$ cat config.mk
export PLATFORM = ihp-sg13g2
export DESIGN_NAME = bsg_fakeram_1024x32_arb_ctrl
export DESIGN_NICKNAME = d
export VERILOG_FILES = /design/src/rtl/bsg_fakeram_arb_pkg.sv /design/src/rtl/bsg_arb_rr_2.sv /design/src/rtl/bsg_fakeram_1024x32_arb_ctrl.sv
export SDC_FILE = /design/constraint.sdc
export NUM_CORES = 1
export LEC_CHECK = 0
export BUFFER_PORTS_ARGS = -buffer_cell sg13g2_buf_2
export CAP_MARGIN = 15
export CORE_AREA = 24 24 163 166
export CTS_CLUSTER_SIZE = 8
export DETAILED_ROUTE_END_ITERATION = 16
export DIE_AREA = 0 0 187 190
export HOLD_SLACK_MARGIN = 0.06
export PLACE_DENSITY_LB_ADDON = 0.1
export SLEW_MARGIN = 20
export SYNTH_ARGS = -nofsm -noshare
export SYNTH_HDL_FRONTEND = slang
export SYNTH_SLANG_ARGS = --single-unit
$ cat constraint.sdc
create_clock -name clk_i -period 3 [get_ports clk_i]
set_input_delay 0.15 -clock clk_i [delete_from_list [all_inputs] [get_ports clk_i]]
set_output_delay 0.15 -clock clk_i [all_outputs]
set_load 0.05 [all_outputs]
$ cat src/rtl/bsg_fakeram_arb_pkg.sv
// Shared constants and FSM state type for the 1024x32 fake-RAM arbiter.
package bsg_fakeram_arb_pkg;

  localparam int unsigned ELS_C        = 1024;
  localparam int unsigned WIDTH_C      = 32;
  localparam int unsigned ADDR_WIDTH_C = 10;

  typedef enum logic [0:0] {
    INIT = 1'b0,
    RUN  = 1'b1
  } state_e;

endpackage

$ cat src/rtl/bsg_arb_rr_2.sv
// Two-way round-robin arbiter; the last-grant register moves only on adv_i.
module bsg_arb_rr_2 (
  input  logic       clk_i,
  input  logic       reset_i,
  input  logic [1:0] req_i,
  input  logic       adv_i,
  output logic [1:0] grant_o
);

  logic last_q, last_d;

  // With both requesting, the port that did not win last time goes first.
  always_comb begin
    grant_o = 2'b00;
    last_d  = last_q;
    unique case (req_i)
      2'b01:   grant_o = 2'b01;
      2'b10:   grant_o = 2'b10;
      2'b11:   grant_o = last_q ? 2'b01 : 2'b10;
      default: grant_o = 2'b00;
    endcase
    if (adv_i && (grant_o != 2'b00)) begin
      last_d = grant_o[1];
    end
  end

  always_ff @(posedge clk_i) begin
    if (reset_i) begin
      last_q <= 1'b1;
    end else begin
      last_q <= last_d;
    end
  end

endmodule

$ cat src/rtl/bsg_fakeram_1024x32_arb_ctrl.sv
// Zero-fills a 1024x32 SRAM after reset, then arbitrates two request ports
// onto it and buffers one read response per port.
module bsg_fakeram_1024x32_arb_ctrl
  import bsg_fakeram_arb_pkg::*;
#(
  parameter int unsigned els_p        = ELS_C,
  parameter int unsigned width_p      = WIDTH_C,
  parameter int unsigned addr_width_p = ADDR_WIDTH_C
) (
  input  logic                         clk_i,
  input  logic                         reset_i,
  output logic                         init_done_o,
  input  logic [1:0]                   v_i,
  output logic [1:0]                   ready_o,
  input  logic [1:0]                   w_i,
  input  logic [1:0][addr_width_p-1:0] addr_i,
  input  logic [1:0][width_p-1:0]      data_i,
  input  logic [1:0][width_p-1:0]      mask_i,
  output logic [1:0]                   v_o,
  output logic [1:0][width_p-1:0]      data_o,
  input  logic [1:0]                   yumi_i,
  output logic                         sram_ce_o,
  output logic                         sram_we_o,
  output logic [addr_width_p-1:0]      sram_addr_o,
  output logic [width_p-1:0]           sram_wd_o,
  output logic [width_p-1:0]           sram_w_mask_o,
  input  logic [width_p-1:0]           sram_rd_i
);

  localparam logic [addr_width_p-1:0] LAST_ADDR = addr_width_p'(els_p - 1);

  state_e                    state_q, state_d;
  logic [addr_width_p-1:0]   cnt_q, cnt_d;
  logic [1:0]                inflight_q, inflight_d;
  logic [1:0]                v_q, v_d;
  logic [1:0][width_p-1:0]   data_q, data_d;
  logic [1:0]                elig_c;
  logic [1:0]                grant_c;
  logic                      gidx_c;

  // A read may only be taken when its response slot is free or being freed now.
  always_comb begin
    elig_c = 2'b00;
    for (int i = 0; i < 2; i++) begin
      elig_c[i] = v_i[i] && !reset_i && (state_q == RUN) &&
                  (w_i[i] || (!inflight_q[i] && (!v_q[i] || yumi_i[i])));
    end
  end

  bsg_arb_rr_2 u_arb (
    .clk_i   (clk_i),
    .reset_i (reset_i),
    .req_i   (elig_c),
    .adv_i   (1'b1),
    .grant_o (grant_c)
  );

  assign gidx_c      = grant_c[1];
  assign ready_o     = grant_c;
  assign v_o         = v_q;
  assign data_o      = data_q;
  assign init_done_o = (state_q == RUN);

  // Next state and SRAM port drive.
  always_comb begin
    state_d       = state_q;
    cnt_d         = cnt_q;
    sram_ce_o     = 1'b0;
    sram_we_o     = 1'b0;
    sram_addr_o   = '0;
    sram_wd_o     = '0;
    sram_w_mask_o = '0;
    if (!reset_i) begin
      unique case (state_q)
        INIT: begin
          sram_ce_o     = 1'b1;
          sram_we_o     = 1'b1;
          sram_addr_o   = cnt_q;
          sram_w_mask_o = '1;
          cnt_d         = cnt_q + addr_width_p'(1);
          if (cnt_q == LAST_ADDR) begin
            state_d = RUN;
          end
        end
        RUN: begin
          if (grant_c != 2'b00) begin
            sram_ce_o     = 1'b1;
            sram_we_o     = w_i[gidx_c];
            sram_addr_o   = addr_i[gidx_c];
            sram_wd_o     = data_i[gidx_c];
            sram_w_mask_o = mask_i[gidx_c];
          end
        end
        default: state_d = INIT;
      endcase
    end
  end

  // Response buffers: a landing read overrides a same-cycle consume.
  always_comb begin
    inflight_d = grant_c & ~w_i;
    v_d        = v_q;
    data_d     = data_q;
    for (int i = 0; i < 2; i++) begin
      if (v_q[i] && yumi_i[i]) begin
        v_d[i] = 1'b0;
      end
      if (inflight_q[i]) begin
        v_d[i]    = 1'b1;
        data_d[i] = sram_rd_i;
      end
    end
  end

  always_ff @(posedge clk_i) begin
    if (reset_i) begin
      state_q    <= INIT;
      cnt_q      <= '0;
      inflight_q <= 2'b00;
      v_q        <= 2'b00;
      data_q     <= '0;
    end else begin
      state_q    <= state_d;
      cnt_q      <= cnt_d;
      inflight_q <= inflight_d;
      v_q        <= v_d;
      data_q     <= data_d;
    end
  end

endmodule

$ cat ihp-sg13g2_excerpts/config.mk
# Excerpt of ihp-sg13g2/config.mk
# A value set with ?= is a default, which the design's own settings replace.
export DONT_USE_CELLS += \
sg13g2_lgcp_1 \
sg13g2_sighold \
sg13g2_slgcp_1 \
sg13g2_dfrbp_2
export CORE_MARGIN ?= 17.5
export PLACE_DENSITY ?= 0.65
export MIN_ROUTING_LAYER    ?= Metal2
export MAX_ROUTING_LAYER    ?= Metal5
$ cat ihp-sg13g2_excerpts/tech.lef
# Excerpt of ihp-sg13g2/lef/sg13g2_tech.lef
LAYER Metal1
  TYPE ROUTING ;
  DIRECTION HORIZONTAL ;
  PITCH 0.42 ;
  WIDTH 0.16 ;
END Metal1
LAYER Metal2
  TYPE ROUTING ;
  DIRECTION VERTICAL ;
  PITCH 0.48 ;
  WIDTH 0.20 ;
END Metal2
LAYER Metal3
  TYPE ROUTING ;
  DIRECTION HORIZONTAL ;
  PITCH 0.42 ;
  WIDTH 0.20 ;
END Metal3
LAYER Metal4
  TYPE ROUTING ;
  DIRECTION VERTICAL ;
  PITCH 0.48 ;
  WIDTH 0.20 ;
END Metal4
LAYER Metal5
  TYPE ROUTING ;
  DIRECTION HORIZONTAL ;
  PITCH 0.42 ;
  WIDTH 0.20 ;
END Metal5
# Excerpt of ihp-sg13g2/lef/sg13g2_stdcell.lef
SITE CoreSite
  CLASS CORE ;
  SIZE 0.48 BY 3.78 ;
END CoreSite
$ cat ihp-sg13g2_excerpts/setRC.tcl
# Excerpt of ihp-sg13g2/setRC.tcl
# kohm/um and pF/um, for estimates until the routed wires are extracted.
set_layer_rc -layer Metal2 -resistance 2.53519E-03 -capacitance 1.69121E-04
set_layer_rc -layer Metal3 -resistance 1.54329E-03 -capacitance 1.82832E-04
set_layer_rc -layer Metal4 -resistance 6.31424E-04 -capacitance 1.66454E-04
set_layer_rc -layer Metal5 -resistance 6.84051E-04 -capacitance 8.57431E-05
set_wire_rc -signal -resistance 2.07259E-03 -capacitance 1.73072E-04
set_wire_rc -clock -resistance 2.48603E-03 -capacitance 1.44812E-04
$ cat ihp-sg13g2_excerpts/cells.lib
/* Parts of the Liberty data used for synthesis and timing (excerpt, values as in the source). It
   holds, for a selection of cell families, the type with the most total area after synthesis (run
   1). It also covers part of the worst setup path after layout (run 1). Delay tables are given for
   some arcs of that path. Of an arc's conditions, only those that set its delay on the path are
   kept. Everything else is left out. */
/* ihp-sg13g2/lib/sg13g2_stdcell_typ_1p20V_25C.lib */
library (sg13g2_stdcell_typ_1p20V_25C) {
  delay_model : table_lookup;
  capacitive_load_unit (1,pf);
  leakage_power_unit : "1pW";
  time_unit : "1ns";
  voltage_unit : "1V";
  nom_temperature : 25;
  nom_voltage : 1.2;
  operating_conditions (sg13g2_stdcell_typ_1p20V_25C) {
    process : 1;
    temperature : 25;
    voltage : 1.2;
  }
  lu_table_template (TIMING_DELAY_7x7ds1) {
    variable_1 : input_net_transition;
    variable_2 : total_output_net_capacitance;
  }
  cell (sg13g2_a21oi_1) {
    area : 9.072;
    cell_leakage_power : 114.477;
    pin (Y) {
      direction : "output";
      function : "!((A1*A2)+B1)";
    }
    pin (A1) {
      direction : "input";
      capacitance : 0.00301392;
    }
    pin (A2) {
      direction : "input";
      capacitance : 0.00304949;
    }
    pin (B1) {
      direction : "input";
      capacitance : 0.00287829;
    }
  }
  cell (sg13g2_buf_1) {
    area : 7.2576;
    pin (X) {
      direction : "output";
      function : "A";
      timing () {
        related_pin : "A";
        timing_sense : positive_unate;
        timing_type : combinational;
        cell_rise (TIMING_DELAY_7x7ds1) {
          index_1 ("0.0186, 0.0966, 0.174, 0.3294, 0.6408, 1.263, 2.5074");
          index_2 ("0.001, 0.0234, 0.039, 0.0648, 0.108, 0.18, 0.3");
          values ( \
            "0.0497009, 0.115315, 0.158891, 0.230819, 0.350969, 0.551218, 0.884669", \
            "0.0829743, 0.149228, 0.192875, 0.26469, 0.385024, 0.585176, 0.91895", \
            "0.103788, 0.170779, 0.214343, 0.286279, 0.406452, 0.606907, 0.940268", \
            "0.132908, 0.202704, 0.246186, 0.317797, 0.437829, 0.63809, 0.971759", \
            "0.172056, 0.249008, 0.292117, 0.363637, 0.483223, 0.683356, 1.01661", \
            "0.224761, 0.315172, 0.358203, 0.429152, 0.5489, 0.747993, 1.08054", \
            "0.295565, 0.406667, 0.45348, 0.525325, 0.64542, 0.845755, 1.1786" \
          );
        }
      }
    }
    pin (A) {
      direction : "input";
      capacitance : 0.00226339;
    }
  }
  cell (sg13g2_dfrbpq_1) {
    area : 48.9888;
    cell_leakage_power : 510.516;
    pin (Q) {
      direction : "output";
      function : "IQ";
    }
    pin (CLK) {
      direction : "input";
      capacitance : 0.00276968;
    }
    pin (D) {
      direction : "input";
      capacitance : 0.00141962;
    }
    pin (RESET_B) {
      direction : "input";
      capacitance : 0.00508666;
    }
    ff (IQ,IQN) {
      clear : "RESET_B'";
      clocked_on : "CLK";
      next_state : "D";
    }
  }
  cell (sg13g2_nand2b_1) {
    area : 9.072;
    cell_leakage_power : 128.618;
    pin (Y) {
      direction : "output";
      function : "!(!A_N*B)";
    }
    pin (A_N) {
      direction : "input";
      capacitance : 0.00224218;
    }
    pin (B) {
      direction : "input";
      capacitance : 0.00302537;
    }
  }
  cell (sg13g2_o21ai_1) {
    area : 9.072;
    pin (Y) {
      direction : "output";
      function : "!((A1+A2)*B1)";
      timing () {
        related_pin : "B1";
        timing_sense : negative_unate;
        timing_type : combinational;
        when : "(!A1 * A2)";
        cell_fall (TIMING_DELAY_7x7ds1) {
          index_1 ("0.0186, 0.0966, 0.174, 0.3294, 0.6408, 1.263, 2.5074");
          index_2 ("0.001, 0.0234, 0.039, 0.0648, 0.108, 0.18, 0.3");
          values ( \
            "0.0305325, 0.125421, 0.189685, 0.295857, 0.473533, 0.769475, 1.2627", \
            "0.0513187, 0.164905, 0.230136, 0.336448, 0.514298, 0.81075, 1.30396", \
            "0.0623565, 0.198658, 0.268314, 0.376429, 0.554242, 0.850408, 1.34397", \
            "0.0764785, 0.250706, 0.332275, 0.450627, 0.633447, 0.929889, 1.42266", \
            "0.0946925, 0.325776, 0.429484, 0.57201, 0.778373, 1.08925, 1.58432", \
            "0.116567, 0.429012, 0.565673, 0.750947, 1.00547, 1.36629, 1.89842", \
            "0.139551, 0.558188, 0.747135, 0.995308, 1.33004, 1.78661, 2.42144" \
          );
        }
      }
    }
    pin (A1) {
      direction : "input";
      capacitance : 0.00337155;
    }
    pin (A2) {
      direction : "input";
      capacitance : 0.0033406;
    }
    pin (B1) {
      direction : "input";
      capacitance : 0.00320963;
    }
  }
  cell (sg13g2_or3_1) {
    area : 12.7008;
    pin (X) {
      direction : "output";
      function : "(A+B+C)";
      timing () {
        related_pin : "B";
        timing_sense : positive_unate;
        timing_type : combinational;
        cell_rise (TIMING_DELAY_7x7ds1) {
          index_1 ("0.0186, 0.0966, 0.174, 0.3294, 0.6408, 1.263, 2.5074");
          index_2 ("0.001, 0.0234, 0.039, 0.0648, 0.108, 0.18, 0.3");
          values ( \
            "0.0619402, 0.128653, 0.172164, 0.243598, 0.363272, 0.562185, 0.893444", \
            "0.100845, 0.168181, 0.211721, 0.283231, 0.402853, 0.602032, 0.933461", \
            "0.126526, 0.195142, 0.23864, 0.310164, 0.429851, 0.628781, 0.960133", \
            "0.163857, 0.234807, 0.278529, 0.349822, 0.469597, 0.668609, 0.99984", \
            "0.215214, 0.293916, 0.336869, 0.407926, 0.527219, 0.72569, 1.05838", \
            "0.282335, 0.375686, 0.420568, 0.491051, 0.610327, 0.807465, 1.13818", \
            "0.368748, 0.485311, 0.533065, 0.603755, 0.722969, 0.921257, 1.25198" \
          );
        }
      }
    }
    pin (A) {
      direction : "input";
      capacitance : 0.00259423;
    }
    pin (B) {
      direction : "input";
      capacitance : 0.00252763;
    }
    pin (C) {
      direction : "input";
      capacitance : 0.00240308;
    }
  }
}
## Yosys cells after proc, flatten, opt, wreduce, memory -nomap -nowiden

Index checks and enable logic that the tools add are counted.

- Bits in registers: 80
- Bits of input ports: 188
- Output and inout port bits: 145
- Logic and storage cells: 70

- $add $sub $neg: 1
- $lt $le $gt $ge: 1
- Eq/ne operators: 4
- Multiplexer cells: 31
- Bitwise logic cells: 3
- Reduce and logical (&&, ||, !) cells: 22

Operators with widths:

| kind | number |
|---|---|
| 2-to-1 mux 32 bit | 9 |
| one-hot mux 32 bit (2 select lines) | 1 |
| 2-to-1 mux 10 bit | 4 |
| one-hot mux 10 bit (2 select lines) | 1 |
| 2-to-1 mux 1 bit | 12 |
| adder 10 x 1 -> 10 bit (second input constant) | 1 |
| equality test 10 bit (second input constant) | 1 |
| logical AND 1 bit | 10 |
| one-hot mux 2 bit (3 select lines) | 1 |
| nonzero test 2 bit | 3 |
| logical NOT 1 bit | 5 |
| equality test 2 bit (second input constant) | 2 |
| logical OR 1 bit | 4 |
| one-hot mux 1 bit (2 select lines) | 2 |
| AND 2 bit | 1 |
| equality test 2 x 1 -> 1 bit (second input constant) | 1 |
| < comparator 1 x 2 -> 1 bit (second input constant) | 1 |
| 2-to-1 mux 2 bit | 1 |
| NOT 2 bit | 1 |
| NOT 1 bit | 1 |

## Longest topological paths before layout

Gate-level depths: netlist (run 1).

- Depth after elaboration: 12
- Gate-level depth with buffers: 8
- Mapped depth without buffers: 5

## Hierarchy

A second synthesis (run 1) with hierarchy kept.

- Cell total of the unflattened synthesis: 630
- Area, all modules: 8877.9 um2

By module, submodules not included:

| module | times used | cells an instance | area an instance (um2) | seq. area each (um2) |
|---|---|---|---|---|
| bsg_fakeram_1024x32_arb_ctrl | 1 | 621 | 8754.5 | 3870.1 |
| bsg_arb_rr_2 | 1 | 9 | 123.4 | 49.0 |

## Least setup slack after synthesis (run 1)

No wires, ideal clock.

- Kind: register -> output
- Start point: register v_q[0] (netlist: v_o[0])
- End point: output sram_addr_o[8]
- Arrival: 1.501 ns
- Required time: 2.850 ns
- Setup slack: 1.349 ns
- Stages on the path, launching flop included: 8
- Path buffers: 2
- Path through: dfrbpq_1 nor2b_1 o21ai_1 a221oi_1 buf_4 buf_8 a22oi_1 a221oi_1

- Word-level cells in the longest chain between the ends: 12
- Elaborated cells between the ends (all ways): 15
- Classes of those cells: eq/ne (3); mux (6); reduce/logical (6)

Ends and longest elaborated chain:

| element | RTL line | source |
|---|---|---|
| start: declaration | bsg_fakeram_1024x32_arb_ctrl.sv:35 | `logic [1:0] v_q, v_d;` |
| start signal: assignment | bsg_fakeram_1024x32_arb_ctrl.sv:126 | `v_q <= v_d;` |
| logical NOT 1 bit * | bsg_fakeram_1024x32_arb_ctrl.sv:46 | `(w_i[i] \|\| (!inflight_q[i] && (!v_q[i] \|\| yumi_i[i])));` |
| logical OR 1 bit * | bsg_fakeram_1024x32_arb_ctrl.sv:46 |  |
| logical AND 1 bit * | bsg_fakeram_1024x32_arb_ctrl.sv:46 |  |
| logical OR 1 bit * | bsg_fakeram_1024x32_arb_ctrl.sv:46 |  |
| logical AND 1 bit * | bsg_fakeram_1024x32_arb_ctrl.sv:45 | `elig_c[i] = v_i[i] && !reset_i && (state_q == RUN) &&` |
| equality test 2 bit / equality test 2 x 1 -> 1 bit (equally long branches) | bsg_arb_rr_2.sv:16 | `unique case (req_i)` |
| one-hot mux 2 bit (3 select lines) * | bsg_arb_rr_2.sv:16 |  |
| 2-to-1 mux 10 bit (implied by the code) (2 in series) | bsg_fakeram_1024x32_arb_ctrl.sv:89 | `sram_addr_o = addr_i[gidx_c];` |
| 2-to-1 mux 10 bit * | bsg_fakeram_1024x32_arb_ctrl.sv:86 | `if (grant_c != 2'b00) begin` |
| one-hot mux 10 bit (2 select lines) * | bsg_fakeram_1024x32_arb_ctrl.sv:74 | `unique case (state_q)` |
| 2-to-1 mux 10 bit * | bsg_fakeram_1024x32_arb_ctrl.sv:73 | `if (!reset_i) begin` |
| end: declaration | bsg_fakeram_1024x32_arb_ctrl.sv:24 | `output logic [addr_width_p-1:0] sram_addr_o,` |

Mark *: on every way between the ends. The rest lies on a longest branch, timed or not. The select of a mux whose other input is x is not followed.

## Worst setup path after layout (run 1)

- Start point: input w_i[0]
- End point: output sram_wd_o[31]

- Word-level cells in the longest chain between the ends: 9
- Elaborated cells between the ends (all ways): 12
- Classes of those cells: eq/ne (3); mux (6); reduce/logical (3)

Ends and longest elaborated chain:

| element | RTL line | source |
|---|---|---|
| start: declaration | bsg_fakeram_1024x32_arb_ctrl.sv:15 | `input logic [1:0] w_i,` |
| logical OR 1 bit * | bsg_fakeram_1024x32_arb_ctrl.sv:46 |  |
| logical AND 1 bit * | bsg_fakeram_1024x32_arb_ctrl.sv:45 |  |
| equality test 2 bit / equality test 2 x 1 -> 1 bit (equally long branches) | bsg_arb_rr_2.sv:16 |  |
| one-hot mux 2 bit (3 select lines) * | bsg_arb_rr_2.sv:16 |  |
| 2-to-1 mux 32 bit (implied by the code) (2 in series) | bsg_fakeram_1024x32_arb_ctrl.sv:90 | `sram_wd_o = data_i[gidx_c];` |
| 2-to-1 mux 32 bit * | bsg_fakeram_1024x32_arb_ctrl.sv:86 |  |
| 2-to-1 mux 32 bit * | bsg_fakeram_1024x32_arb_ctrl.sv:74 |  |
| 2-to-1 mux 32 bit * | bsg_fakeram_1024x32_arb_ctrl.sv:73 |  |
| end: declaration | bsg_fakeram_1024x32_arb_ctrl.sv:25 | `output logic [width_p-1:0] sram_wd_o,` |

Marked as above.

## The excerpt's cells in the synthesized netlist (run 1)

Cells by type:

| library cell | number | total area (um2) |
|---|---|---|
| dfrbpq_1 | 80 | 3919.1 |
| a21oi_1 | 108 | 979.8 |
| nand2b_1 | 86 | 780.2 |
| o21ai_1 | 47 | 426.4 |
| buf_1 | 31 | 225.0 |
| or3_1 | 1 | 12.7 |
| types not in the excerpt (19) | 258 | 2120.7 |
| total | 611 | 8463.8 |

## Worst setup path after layout (run 1), arc by arc

Extracted parasitics: loads include the wires, and delays are computed at the effective capacitance, not at the whole load.

- Kind: input -> output
- Input arrival: 0.1500 ns

Arc by arc:

| library cell | pins | edges | input wire delay (ns) | slew at the input (ns) | load capacitance (pF) | arc delay (ns) | output arrival (ns) |
|---|---|---|---|---|---|---|---|
| dlygate4sd3_1 | A to X | fall to fall | 0.0001 | 0.0002 | 0.0072 | 0.3703 | 0.5204 |
| buf_2 | A to X | fall to fall | 0.0001 | 0.0484 | 0.0183 | 0.0982 | 0.6187 |
| inv_1 | A to Y | fall to rise | 0.0002 | 0.0405 | 0.0039 | 0.0353 | 0.6542 |
| o21ai_1 | B1 to Y | rise to fall | 0.0000 | 0.0278 | 0.0112 | 0.0769 | 0.7312 |
| a221oi_1 | B1 to Y | fall to rise | 0.0002 | 0.0876 | 0.0234 | 0.3223 | 1.0536 |
| or3_1 | B to X | rise to rise | 0.0002 | 0.3452 | 0.0405 | 0.2852 | 1.3391 |
| buf_1 | A to X | rise to rise | 0.0008 | 0.1702 | 0.0268 | 0.1792 | 1.5191 |
| buf_1 | A to X | rise to rise | 0.0003 | 0.1161 | 0.0366 | 0.1912 | 1.7106 |
| buf_1 | A to X | rise to rise | 0.0006 | 0.1547 | 0.0340 | 0.1950 | 1.9062 |
| o21ai_1 | A2 to Y | rise to fall | 0.0002 | 0.1445 | 0.0061 | 0.0968 | 2.0032 |
| buf_2 | A to X | fall to fall | 0.0001 | 0.0585 | 0.0563 | 0.1517 | 2.1550 |

- Arrival: 2.1561 ns
- Required time: 2.8500 ns
- Setup slack: 0.6939 ns

==> results of run 1 <==
stage by stage:
stage	std cells	worst slack, ns	area, µm²	hold slack (ns)	total power [mW]
floorplan	690	1.35	9040	0.206	1.55
global placement	1040	1.11	12100	0.292	1.67
detailed placement	1040	1.05	12100	0.295	1.67
CTS	1090	0.698	13300	0.0616	2.83
global route	1090	0.496	13300	0.0931	2.89
finish	1090	0.694	13300	0.0728	2.81
routing by layer:
layer	global-route usage	wire length [µm]
Metal5	0	0
Metal4	0.00224	998
Metal3	0.182	14000
Metal2	0.273	15400
flip-flops by register name (all words and copies together) (netlist names):
signal        flops
u_arb.last_q      1
cnt_q            10
v_o               2
data_o           64
init_done_o       1
inflight_q        2
power by group:
group	internal, mW	total [mW]	switching (mW)
Combinational	0.114	0.240	0.126
Sequential	1.45	1.45	0.00226
Clock	0.797	1.12	0.327
Total	2.36	2.81	0.455
path summary, 6_finish.rpt:
kind / from / endpoint / slack, ns / cells after the start
hold / removal: w_i[1] / inflight_q[1]$_SDFF_PP0_ / 0.07 / 3
setup reg to reg: v_o[0]$_SDFFE_PP0P_ / u_arb.last_q$_SDFFE_PP1P_ / 1.63 / 7
hold reg to reg: data_o[52]$_SDFFE_PP0P_ / data_o[52]$_SDFFE_PP0P_ / 0.30 / 2
setup / recovery: w_i[0] / sram_wd_o[31] / 0.69 / 11
layout make-up:
class | instances | area [µm²]
tie | 80 | 581
fill | 962 | 5530
clock buffer | 17 | 749
inverter | 50 | 272
timing repair buffer | 432 | 4040
multi-input combinational | 431 | 3790
sequential | 80 | 3920
worst max-delay path, delay by kind of cell:
| family | cells | cell delay [ns] |
|---|---|---|
| buffers and inverters | 7 | 1.22 |
| AOI/OAI and AO/OA | 3 | 0.50 |
| and+or+nand+nor | 1 | 0.29 |
cell usage after synthesis:
| cell type | n | share of area |
|---|---|---|
| dfrbpq_1 | 80 | 0.46 |
| buf_4 | 3 | 0.0051 |
| and2_1 | 3 | 0.0032 |
| nor2_1 | 17 | 0.015 |
| o21ai_1 | 47 | 0.050 |
| a22oi_1 | 10 | 0.013 |
| nand3b_1 | 1 | 0.0015 |
| a221oi_1 | 2 | 0.0034 |
| xnor2_1 | 4 | 0.0069 |
| a21oi_1 | 108 | 0.12 |
| nand2_1 | 102 | 0.087 |
| xor2_1 | 5 | 0.0086 |
| or2_1 | 3 | 0.0032 |
| inv_1 | 50 | 0.032 |
| buf_8 | 5 | 0.014 |
| nand2b_1 | 86 | 0.092 |
| tiehi | 1 | 0.00086 |
| buf_1 | 31 | 0.027 |
| nand3_1 | 4 | 0.0043 |
| nor4_1 | 1 | 0.0013 |
| nor2b_1 | 13 | 0.014 |
| a21o_1 | 2 | 0.0030 |
| buf_2 | 10 | 0.011 |
| nor3_1 | 22 | 0.024 |
| or3_1 | 1 | 0.0015 |
cell families after synthesis:
family          count (synthesis)
buf+inv                        99
flops                          80
xor+xnor                        9
other cells                     1
compound gates                169
simple gates                  253
repair_timing:
action,in CTS,in global routing
hold endpoints to repair,65,0
hold buffers,33,0
gates resized for setup,0,0
==> impl_results.md, run 1 <==
- Vias in the first global route: 5,568
- Antenna-violating nets left: 0
- Final HPWL DP: 25,900 µm
- Initial Util: 0.448
- CP most frequent cell: buf_1
- Vias: 5,602
- Worst VDD drop: 0.00330 V
- Max Slew Vio Count: 0
- Compound-gate portion of the synthesized area: 0.185
- I/O Pins: around 330
- Total global routing track utilization: 0.112
- Synth Cell Area: 8460 µm²
- P&R area growth vs syn: 57.7%
- Initial antenna violation count: 0
- CTS root buffer: buf_8
- Max-fanout violation count: 1
- Max Cap Viol: 0
- Postcts setup bufs: 0
- Multiplexer share of the synthesized area: 0
- Crit-path cells: dlygate4sd3_1 > buf_2 > inv_1 > o21ai_1 > a221oi_1 > or3_1 > buf_1 > buf_1 > buf_1 > o21ai_1 > buf_2
- Num rows: 36
- GP Congestion: slightly below 0.7
- CP arrival: 2.16 ns
- Synth warn: 1
- CP Max Fanout: 8
- Seq/Total Area, Yosys: 0.463
- H-tree Lvls: 4
- Die area: roughly 36,000 µm²
- Leakage: between 400 and 500 nW
- Worst setup EP type: primary output
- Post-synth cell types: 25
- Peak Freq: 434 MHz
- Layout Utilization: 0.707
- Commonest non-fill, non-tap cell in the layout: buf_2
- Die height: 190 µm
- Xor and xnor fraction of the mapped netlist area: 0.0154
- Core outline area: 18,900 µm²
- Synth Instances: about 610
- Setup_tns: 0 ns
- Sink Count: 80
- Worst-margin pin slew: 0.345 ns
- Later-pin clock latency in the skew report: 0.30 ns
- Inserted Clock Buffers: 17
- # Taps: 0
- Outcome: complete, but fails checks
- Diodes inserted: 0
- Post-synthesis simple-gate area fraction: 0.247
- Die W: approximately 190 µm
- Largest net degree at the start of global routing: 17
- Drt pass-1 iters: 4
- DRC: 0
- Flops & latches, synth: 80
- Worst Hold Class: input port to flip-flop
- Rel. slew slack: 0.862
- Unrepaired setup endpoints after global routing: no
- Main combinational cell family by area after synthesis: simple AND/OR/NAND/NOR gates
- DR iter-0 viols: 374
- Port Buffers: 332
- Vias per cell: 5.14
- Setup violators final: 0
- Global-route wire length before repair: 42,900 µm
- Final hold vios: 0
- Crit share post-route: 0.769
- Violated checks: max-fanout violations
- Total congestion overflow: 0
- Critical Path RT: 2.85 ns
- Power Density: 211 nW/µm²
- Most frequent cells in the layout: buf_2 (332), a21oi_1 (108), nand2_1 (102), nand2b_1 (86)
- Worst clock skew: 0.0141 ns
- CTS tree: done
- Crit-path slowest cell: dlygate4sd3_1
- Routed wire length: 30,400 µm
- DR WL/cell: 27.9 µm
- Clock Tree Buf Depth: 2
- CP startpoint kind: input port
- Tmin final: ~2.3 ns
- Share of cells above drive strength 1: 0.320
- Nets@finish: 1,280
- Crit-path max cell delay: between 0.3 and 0.4 ns
- Post-Syn Area per Cell: 13.9 µm²
- Critical path class: input port to primary output
- Clock-pin transition on the worst setup and hold timing paths: approximately 0.03 ns
No activity file was read; power rests on OpenSTA's default activity.
==> inputs of run 2 (changes only) <==
--- a/config.mk
+++ b/config.mk
@@ -7,10 +7,10 @@
 export LEC_CHECK = 0
 export BUFFER_PORTS_ARGS = -buffer_cell sg13g2_buf_2
 export CAP_MARGIN = 15
-export CORE_AREA = 24 24 163 166
+export CORE_AREA = 24 24 169 172
 export CTS_CLUSTER_SIZE = 8
 export DETAILED_ROUTE_END_ITERATION = 16
-export DIE_AREA = 0 0 187 190
+export DIE_AREA = 0 0 193 196
 export HOLD_SLACK_MARGIN = 0.06
 export PLACE_DENSITY_LB_ADDON = 0.1
 export SLEW_MARGIN = 20
==> constraint.sdc (replaced) <==
create_clock -name clk_i -period 1.89 [get_ports clk_i]
set_input_delay 0.0945 -clock clk_i [delete_from_list [all_inputs] [get_ports clk_i]]
set_output_delay 0.0945 -clock clk_i [all_outputs]
set_load 0.05 [all_outputs]
==> run 2 against run 1 <==
Compared with the run above: the flow still finishes with violations (max-fanout violations); clock power rose by 61%; sequential share of layout area fell by 0.37 points; total power rose by 59%; critical endpoint is now sram_w_mask_o[8]; largest cell class unchanged.
==> impl_results.md, run 2 (synthesis gave the netlist of run 1 again) <==
- Outcome: complete, but fails checks (unchanged)
- Violated checks: max-fanout violations (unchanged)
- Initial Util: 0.407 (was 0.448)
- Hold depth: 3 (unchanged)
- Post-route design area: 13,500 µm² (was 13,300 µm²)
- Crit share post-route: 0.923
- Global-route wire length before repair: 43,300 µm (was 42,900 µm)
- Die W: 193 µm (was 187 µm)
- CP Max Fanout: 8 (unchanged)
- Setup violators final: 0 (unchanged)
- CTS root buffer: buf_8 (unchanged)
- Later-pin clock latency in the skew report: 0.29 ns (was 0.30 ns)
- DR WL/cell: 28.2 µm (was 27.9 µm)
- Worst-margin pin slew: 0.283 ns (was 0.345 ns)
- Sw Ratio: 0.164 (was 0.162)
- Tot Pwr: 4.48 mW (was 2.81 mW)
- Final HPWL DP: 26,200 µm (was 25,900 µm)
- Max-fanout violation count: 1 (unchanged)
- R2r endpoint: data_o[2]$_SDFFE_PP0P_ (was u_arb.last_q$_SDFFE_PP1P_)
- Worst VDD drop: 0.00996 V (was 0.00330 V)
- P&R area growth vs syn: 59.7% (was 57.7%)
- # Taps: 0 (unchanged)
- Commonest non-fill, non-tap cell in the layout: buf_2 (unchanged)
- Power Density: 331 nW/µm² (was 211 nW/µm²)
- Core outline area: 20,800 µm² (was 18,900 µm²)
- Nets@finish: 1,287 (was 1,280)
- Share of cells above drive strength 1: 0.335 (was 0.320)
- Final hold vios: 0 (unchanged)
- Die area: 37,800 µm² (was 35,500 µm²)
- WHS Endpoint: data_o[22]$_SDFFE_PP0P_ (was inflight_q[1]$_SDFF_PP0_)
- CTS tree: done (unchanged)
- Total congestion overflow: 0 (unchanged)
- P_int: 3.74 mW (was 2.36 mW)
- Max reg flops: 64 (unchanged)
- Comb pwr share: 0.086 (was 0.085)
- Vias in the first global route: 5,824 (was 5,568)
- Worst clock skew: 0.00553 ns (was 0.0141 ns)
- H-tree Lvls: 4 (unchanged)
- Rel. slew slack: 0.887 (was 0.862)
- Peak Freq: 573 MHz
- Leakage: 548 nW (was 433 nW)
- Worst Min Path Start: reset_i (was w_i[1])
- Die height: 196 µm (was 190 µm)
- DR iter-0 viols: 266 (was 374)
- Clk pwr share: 0.401 (was 0.400)
- Clock-pin transition on the worst setup and hold timing paths: 0.03 ns (about the same)
- Antenna-violating nets left: 0 (unchanged)
- Num rows: 38 (was 36)
- Most frequent cells in the layout: buf_2 (337), a21oi_1 (108), nand2_1 (102), nand2b_1 (86) (was buf_2 (332), a21oi_1 (108), nand2_1 (102), nand2b_1 (86))
- Sink Count: 80 (unchanged)
- Worst Hold Class: input port to flip-flop (unchanged)
- GP Congestion: 0.671 (was 0.675)
- Unrepaired setup endpoints after global routing: no (unchanged)
- I/O Pins: 333 (unchanged)
- Sequential fraction of design power: 0.513 (was 0.515)
- WL Metal3: 14,300 µm (was 14,000 µm)
- Total global routing track utilization: 0.106 (was 0.112)
- DRC: 0 (unchanged)
- Setup crit start: v_o[1]$_SDFFE_PP0P_ (was w_i[0])
- Placed Area: 12,100 µm² (about the same)
- Port Buffers: 332 (unchanged)
- WL Metal4: 969 µm (was 998 µm)
- CP startpoint kind: flip-flop (was input port)
- Diodes inserted: 0 (unchanged)
- Max Cap Viol: 0 (unchanged)
- Vias per cell: 5.14 (about the same)
- Reg-to-reg startpoint: inflight_q[0]$_SDFF_PP0_ (was v_o[0]$_SDFFE_PP0P_)
- Drt pass-1 iters: 5 (was 4)
- Sw Pwr: 0.736 mW (was 0.455 mW)
- Fin Hold WS: 0.118 ns (was 0.0728 ns)
- Inserted Clock Buffers: 17 (unchanged)
- Worst setup EP type: primary output (unchanged)
- Vias: 5,638 (was 5,602)
- Max Slew Vio Count: 0 (unchanged)
- Critical Path RT: 1.80 ns (was 2.85 ns)
- Largest net degree at the start of global routing: 17 (unchanged)
- R2R Setup Slk: 0.65 ns (was 1.63 ns)
- Critical path class: flip-flop to primary output (was input port to primary output)
- CP arrival: 1.65 ns (was 2.16 ns)
- Routed wire length: 30,900 µm (was 30,400 µm)
- Setup_tns: 0 ns (unchanged)
- Clock Tree Buf Depth: 2 (unchanged)
- Metal2 Routed Length: 15,700 µm (was 15,400 µm)
- Initial antenna violation count: 0 (unchanged)
- R2R depth: 6 (was 7)
- Tmin final: between 1.5 and 2 ns
-- run 2: cell types whose count changed in the layout (fill, tap and decap cells not counted), sizes merged --
cell,before,now
buf,416,421
dlygate4sd3,33,35
-- run 2: worst max-delay path by stage --
stage,to
floorplan,sram_addr_o[8]
detailed placement,sram_wd_o[11]
finish,sram_w_mask_o[8]
global route,sram_w_mask_o[9]
global placement,sram_wd_o[24]
CTS,sram_w_mask_o[23]
-- run 2: layer usage --
metal	up-vias	GRT usage	share of wire
Metal4	2	0.00220	0.031
Metal3	134	0.179	0.46
Metal2	2565	0.249	0.51
Metal1	2937	-	-
Metal5	-	0	0.00019
-- run 2: layout make-up --
class | instances | area (µm²)
Sequential cell | 80 | 3920
Clock buffer | 17 | 749
Timing Repair Buffer | 439 | 4210
Fill cell | 1118 | 7300
Multi-Input combinational cell | 431 | 3790
Inverter | 50 | 272
Tie cell | 80 | 581
-- run 2: critical path, cell delays in order, from the launching register on --
cell      delay [ns]
dfrbpq_1        0.17
nor2b_1         0.12
or2_1           0.10
a221oi_1        0.09
buf_2           0.11
or3_1           0.19
buf_2           0.14
buf_1           0.14
o21ai_1         0.12
buf_2           0.18
-- run 2: power groups by stage --
stage / registers (mW) / logic (mW) / clock network (mW)
after global routing: 2.30 / 0.414 / 1.89
after detailed placement: 2.32 / 0.331 / 0
after CTS: 2.30 / 0.377 / 1.83
after global placement: 2.32 / 0.329 / 0
final: 2.30 / 0.384 / 1.80
after floorplan: 2.32 / 0.145 / 0
-- run 2: stage by stage --
step	std cells	worst slack [ns]	util
6_report	1097	0.146	0.649
2_1_floorplan	690	0.294	-
4_1_cts	1098	0.0284	0.645
3_5_place_dp	1044	0.299	0.581
3_3_place_gp	1044	0.357	0.581
5_1_grt	1097	0.00325	0.649
-- run 2: repair_timing --
action                                  4_1_cts  5_1_grt
endpoints found under the setup margin        7       47
endpoints found under the hold margin        67        0
hold buffers                                 35        0
pin swaps                                     1        1
setup buffers                                 2        0
resized for setup                             0       28
==> inputs of run 3 (changes only) <==
--- a/config.mk
+++ b/config.mk
@@ -13,6 +13,7 @@
 export DIE_AREA = 0 0 193 196
 export HOLD_SLACK_MARGIN = 0.06
 export PLACE_DENSITY_LB_ADDON = 0.1
+export REMOVE_ABC_BUFFERS = 1
 export SLEW_MARGIN = 20
 export SYNTH_ARGS = -nofsm -noshare
 export SYNTH_HDL_FRONTEND = slang
==> constraint.sdc (replaced) <==
create_clock -name clk_i -period 1.6 [get_ports clk_i]
set_input_delay 0.08 -clock clk_i [delete_from_list [all_inputs] [get_ports clk_i]]
set_output_delay 0.08 -clock clk_i [all_outputs]
set_load 0.05 [all_outputs]
==> run 3 against run 2 <==
Compared with the run above: the flow finishes with violations (max-fanout violations, negative setup slack); global-route usage up 0.085 points; sequential power up 18%; combinational power is 32% higher; critical path depth unchanged; register-to-register slack got worse by 0.34 ns; count of clock-buffer cells in the layout unchanged; die area did not move; utilization up 6.9 points; sequential share of layout area shrank 2.8 points; wire length grew 2.9%; worst setup slack worse by 0.17 ns; cell count rose by 1.6%.
==> impl_results.md, run 3 (synthesis gave the netlist of run 1 again) <==
- Dpl ws: 0.0983 ns (was 0.299 ns)
- Final cell count without fillers: 1,115 (was 1,097)
- Core outline area: 20,800 µm² (unchanged)
- # Taps: 0 (unchanged)
- R2R depth: 8 (was 6)
- Sink Count: 80 (unchanged)
- Crit share post-route: 1.01
- Placed Area: 12,200 µm² (was 12,100 µm²)
- P&R area growth vs syn: 76.7% (was 59.7%)
- Commonest non-fill, non-tap cell in the layout: buf_2 (unchanged)
- I/O Pins: 333 (unchanged)
- Worst-margin pin slew: 0.245 ns (was 0.283 ns)
- Clock Tree Buf Depth: 2 (unchanged)
- CTS tree: done (unchanged)
- Final HPWL DP: 26,100 µm (was 26,200 µm)
- Worst VDD drop: 0.00578 V (was 0.00996 V)
- Tmin final: 1.62 ns
- Die height: 196 µm (unchanged)
- Leakage: 503 nW (was 548 nW)
- R2r endpoint: data_o[46]$_SDFFE_PP0P_ (was data_o[2]$_SDFFE_PP0P_)
- Placed Cells incl. Taps: 1,051 (was 1,044)
- R2R Setup Slk: 0.31 ns (was 0.65 ns)
- Max Cap Viol: 0 (unchanged)
- Setup ws final: -0.0240 ns (was 0.146 ns)
- Setup violators final: 6 (was 0)
- Routed wire length: 31,800 µm (was 30,900 µm)
- Max reg flops: 64 (unchanged)
- Peak Freq: 616 MHz
- Worst setup EP type: primary output (unchanged)
- Die W: 193 µm (unchanged)
- CP startpoint kind: flip-flop (unchanged)
- Max-fanout violation count: 1 (unchanged)
- Violated checks: max-fanout violations, negative setup slack (was max-fanout violations)
- Die area: 37,800 µm² (unchanged)
- Final hold vios: 0 (unchanged)
- Inserted Clock Buffers: 17 (unchanged)
- Total congestion overflow: 0 (unchanged)
- Share of cells above drive strength 1: 0.399 (was 0.335)
- GP Congestion: 0.579 (was 0.671)
- Clock-pin transition on the worst setup and hold timing paths: 0.03 ns (about the same)
- Initial antenna violation count: 0 (unchanged)
- Post-route design area: 15,000 µm² (was 13,500 µm²)
- Worst clock skew: 0.00642 ns (was 0.00553 ns)
- Vias in the first global route: 5,805 (was 5,824)
- Vias per cell: 5.16 (was 5.14)
- Num rows: 38 (unchanged)
- Reg-to-reg startpoint: inflight_q[1]$_SDFF_PP0_ (was inflight_q[0]$_SDFF_PP0_)
- Largest net degree at the start of global routing: 17 (unchanged)
- CTS root buffer: buf_8 (unchanged)
- Critical Path RT: 1.52 ns (was 1.80 ns)
- Diodes inserted: 0 (unchanged)
- Max Slew Vio Count: 0 (unchanged)
- Antenna-violating nets left: 0 (unchanged)
- Port Buffers: 332 (unchanged)
- CP arrival: 1.54 ns (was 1.65 ns)
- Drt pass-1 iters: 4 (was 5)
- DR iter-0 viols: 356 (was 266)
- Outcome: complete, but fails checks (unchanged)
- Layout Utilization: 0.718 (was 0.649)
- Capture point of the critical path: sram_wd_o[17] (was sram_w_mask_o[8])
- Power Density: 358 nW/µm² (was 331 nW/µm²)
- Later-pin clock latency in the skew report: 0.29 ns (about the same)
- Rel. slew slack: 0.902 (was 0.887)
- Unrepaired setup endpoints after global routing: yes (was no)
- DRC: 0 (unchanged)
- Most frequent cells in the layout: buf_2 (262), nand2b_1 (86), a21oi_1 (86), nand2_1 (84), tiehi (80) (was buf_2 (337), a21oi_1 (108), nand2_1 (102), nand2b_1 (86))
- Setup crit start: v_o[1]$_SDFFE_PP0P_ (unchanged)
- Nets@finish: 1,305 (was 1,287)
- CP Max Fanout: 7 (was 8)
- Global-route wire length before repair: 44,300 µm (was 43,300 µm)
- Worst Hold Class: input port to flip-flop (unchanged)
- H-tree Lvls: 4 (unchanged)
- Critical path class: flip-flop to primary output (unchanged)
- Total global routing track utilization: 0.107 (was 0.106)
- Initial Util: 0.407 (unchanged)
- Vias: 5,758 (was 5,638)
- DR WL/cell: 28.5 µm (was 28.2 µm)
run 3: cell count changes in the layout (fill, tap and decap cells not counted), moves of 3 or more:
cell	before	now
buf_2	337	262
buf_8	1	44
nor3_2	0	11
nand2_1	102	84
buf_4	13	58
nor2b_1	13	6
nor3_1	22	11
a21oi_2	0	22
nor2b_2	0	7
nand2_2	0	18
a21oi_1	108	86
buf_16	16	19
run 3: through the flow:
stage,hold WS [ns],setup TNS (ns),power [mW]
3_3_place_gp,0.235,0,3.14
2_1_floorplan,0.133,-301.31,2.89
4_1_cts,0.0912,-0.0154,5.35
5_1_grt,0.109,-6.06,5.49
6_report,0.110,-0.0641,5.36
3_5_place_dp,0.250,0,3.14
run 3: area by class of cell:
cell class | count | area [µm²]
fillers | 985 | 5870
repair buffers | 457 | 5350
multi-input cells | 431 | 4080
flip-flops and latches | 80 | 3920
clock buffers | 17 | 749
tie cells | 80 | 581
inverters | 50 | 272
run 3: timing repair:
action / in CTS / in global routing
hold endpoints to repair: 67 / 0
gates resized for setup: 140 / 90
hold buffers: 35 / 0
setup buffers: 7 / 6
pin swaps: 12 / 31
setup endpoints to repair: 75 / 77
run 3: critical path, cell delays in order (launching register included):
cell and delay (ns):
dfrbpq_1 0.17, nor2b_1 0.08, or2_1 0.11, a221oi_1 0.19, buf_2 0.16, buf_8 0.10, buf_2 0.11, nand2b_1 0.10
a21oi_1 0.10, buf_8 0.11
run 3: how the worst min path moves through the flow:
stage | start | endpoint | cells after the start
after floorplan | reset_i | data_o[0]$_SDFFE_PP0P_ | 1
after global placement | w_i[0] | inflight_q[0]$_SDFF_PP0_ | 2
after detailed placement | w_i[0] | inflight_q[0]$_SDFF_PP0_ | 2
after CTS | yumi_i[1] | v_o[1]$_SDFFE_PP0P_ | 4
after global routing | yumi_i[1] | v_o[1]$_SDFFE_PP0P_ | 4
final | yumi_i[1] | v_o[1]$_SDFFE_PP0P_ | 4
run 3: per-layer routing:
layer / track usage / wire length (µm)
Metal2: 0.282 / 18100
Metal3: 0.157 / 12500
Metal4: 0 / 1250
Metal5: 0 / 0
run 3: where the power goes:
group	switching, mW	total, mW	internal [mW]
sequential	0.00454	2.72	2.71
combinational	0.261	0.508	0.247
clock	0.637	2.13	1.49
total	0.903	5.36	4.45
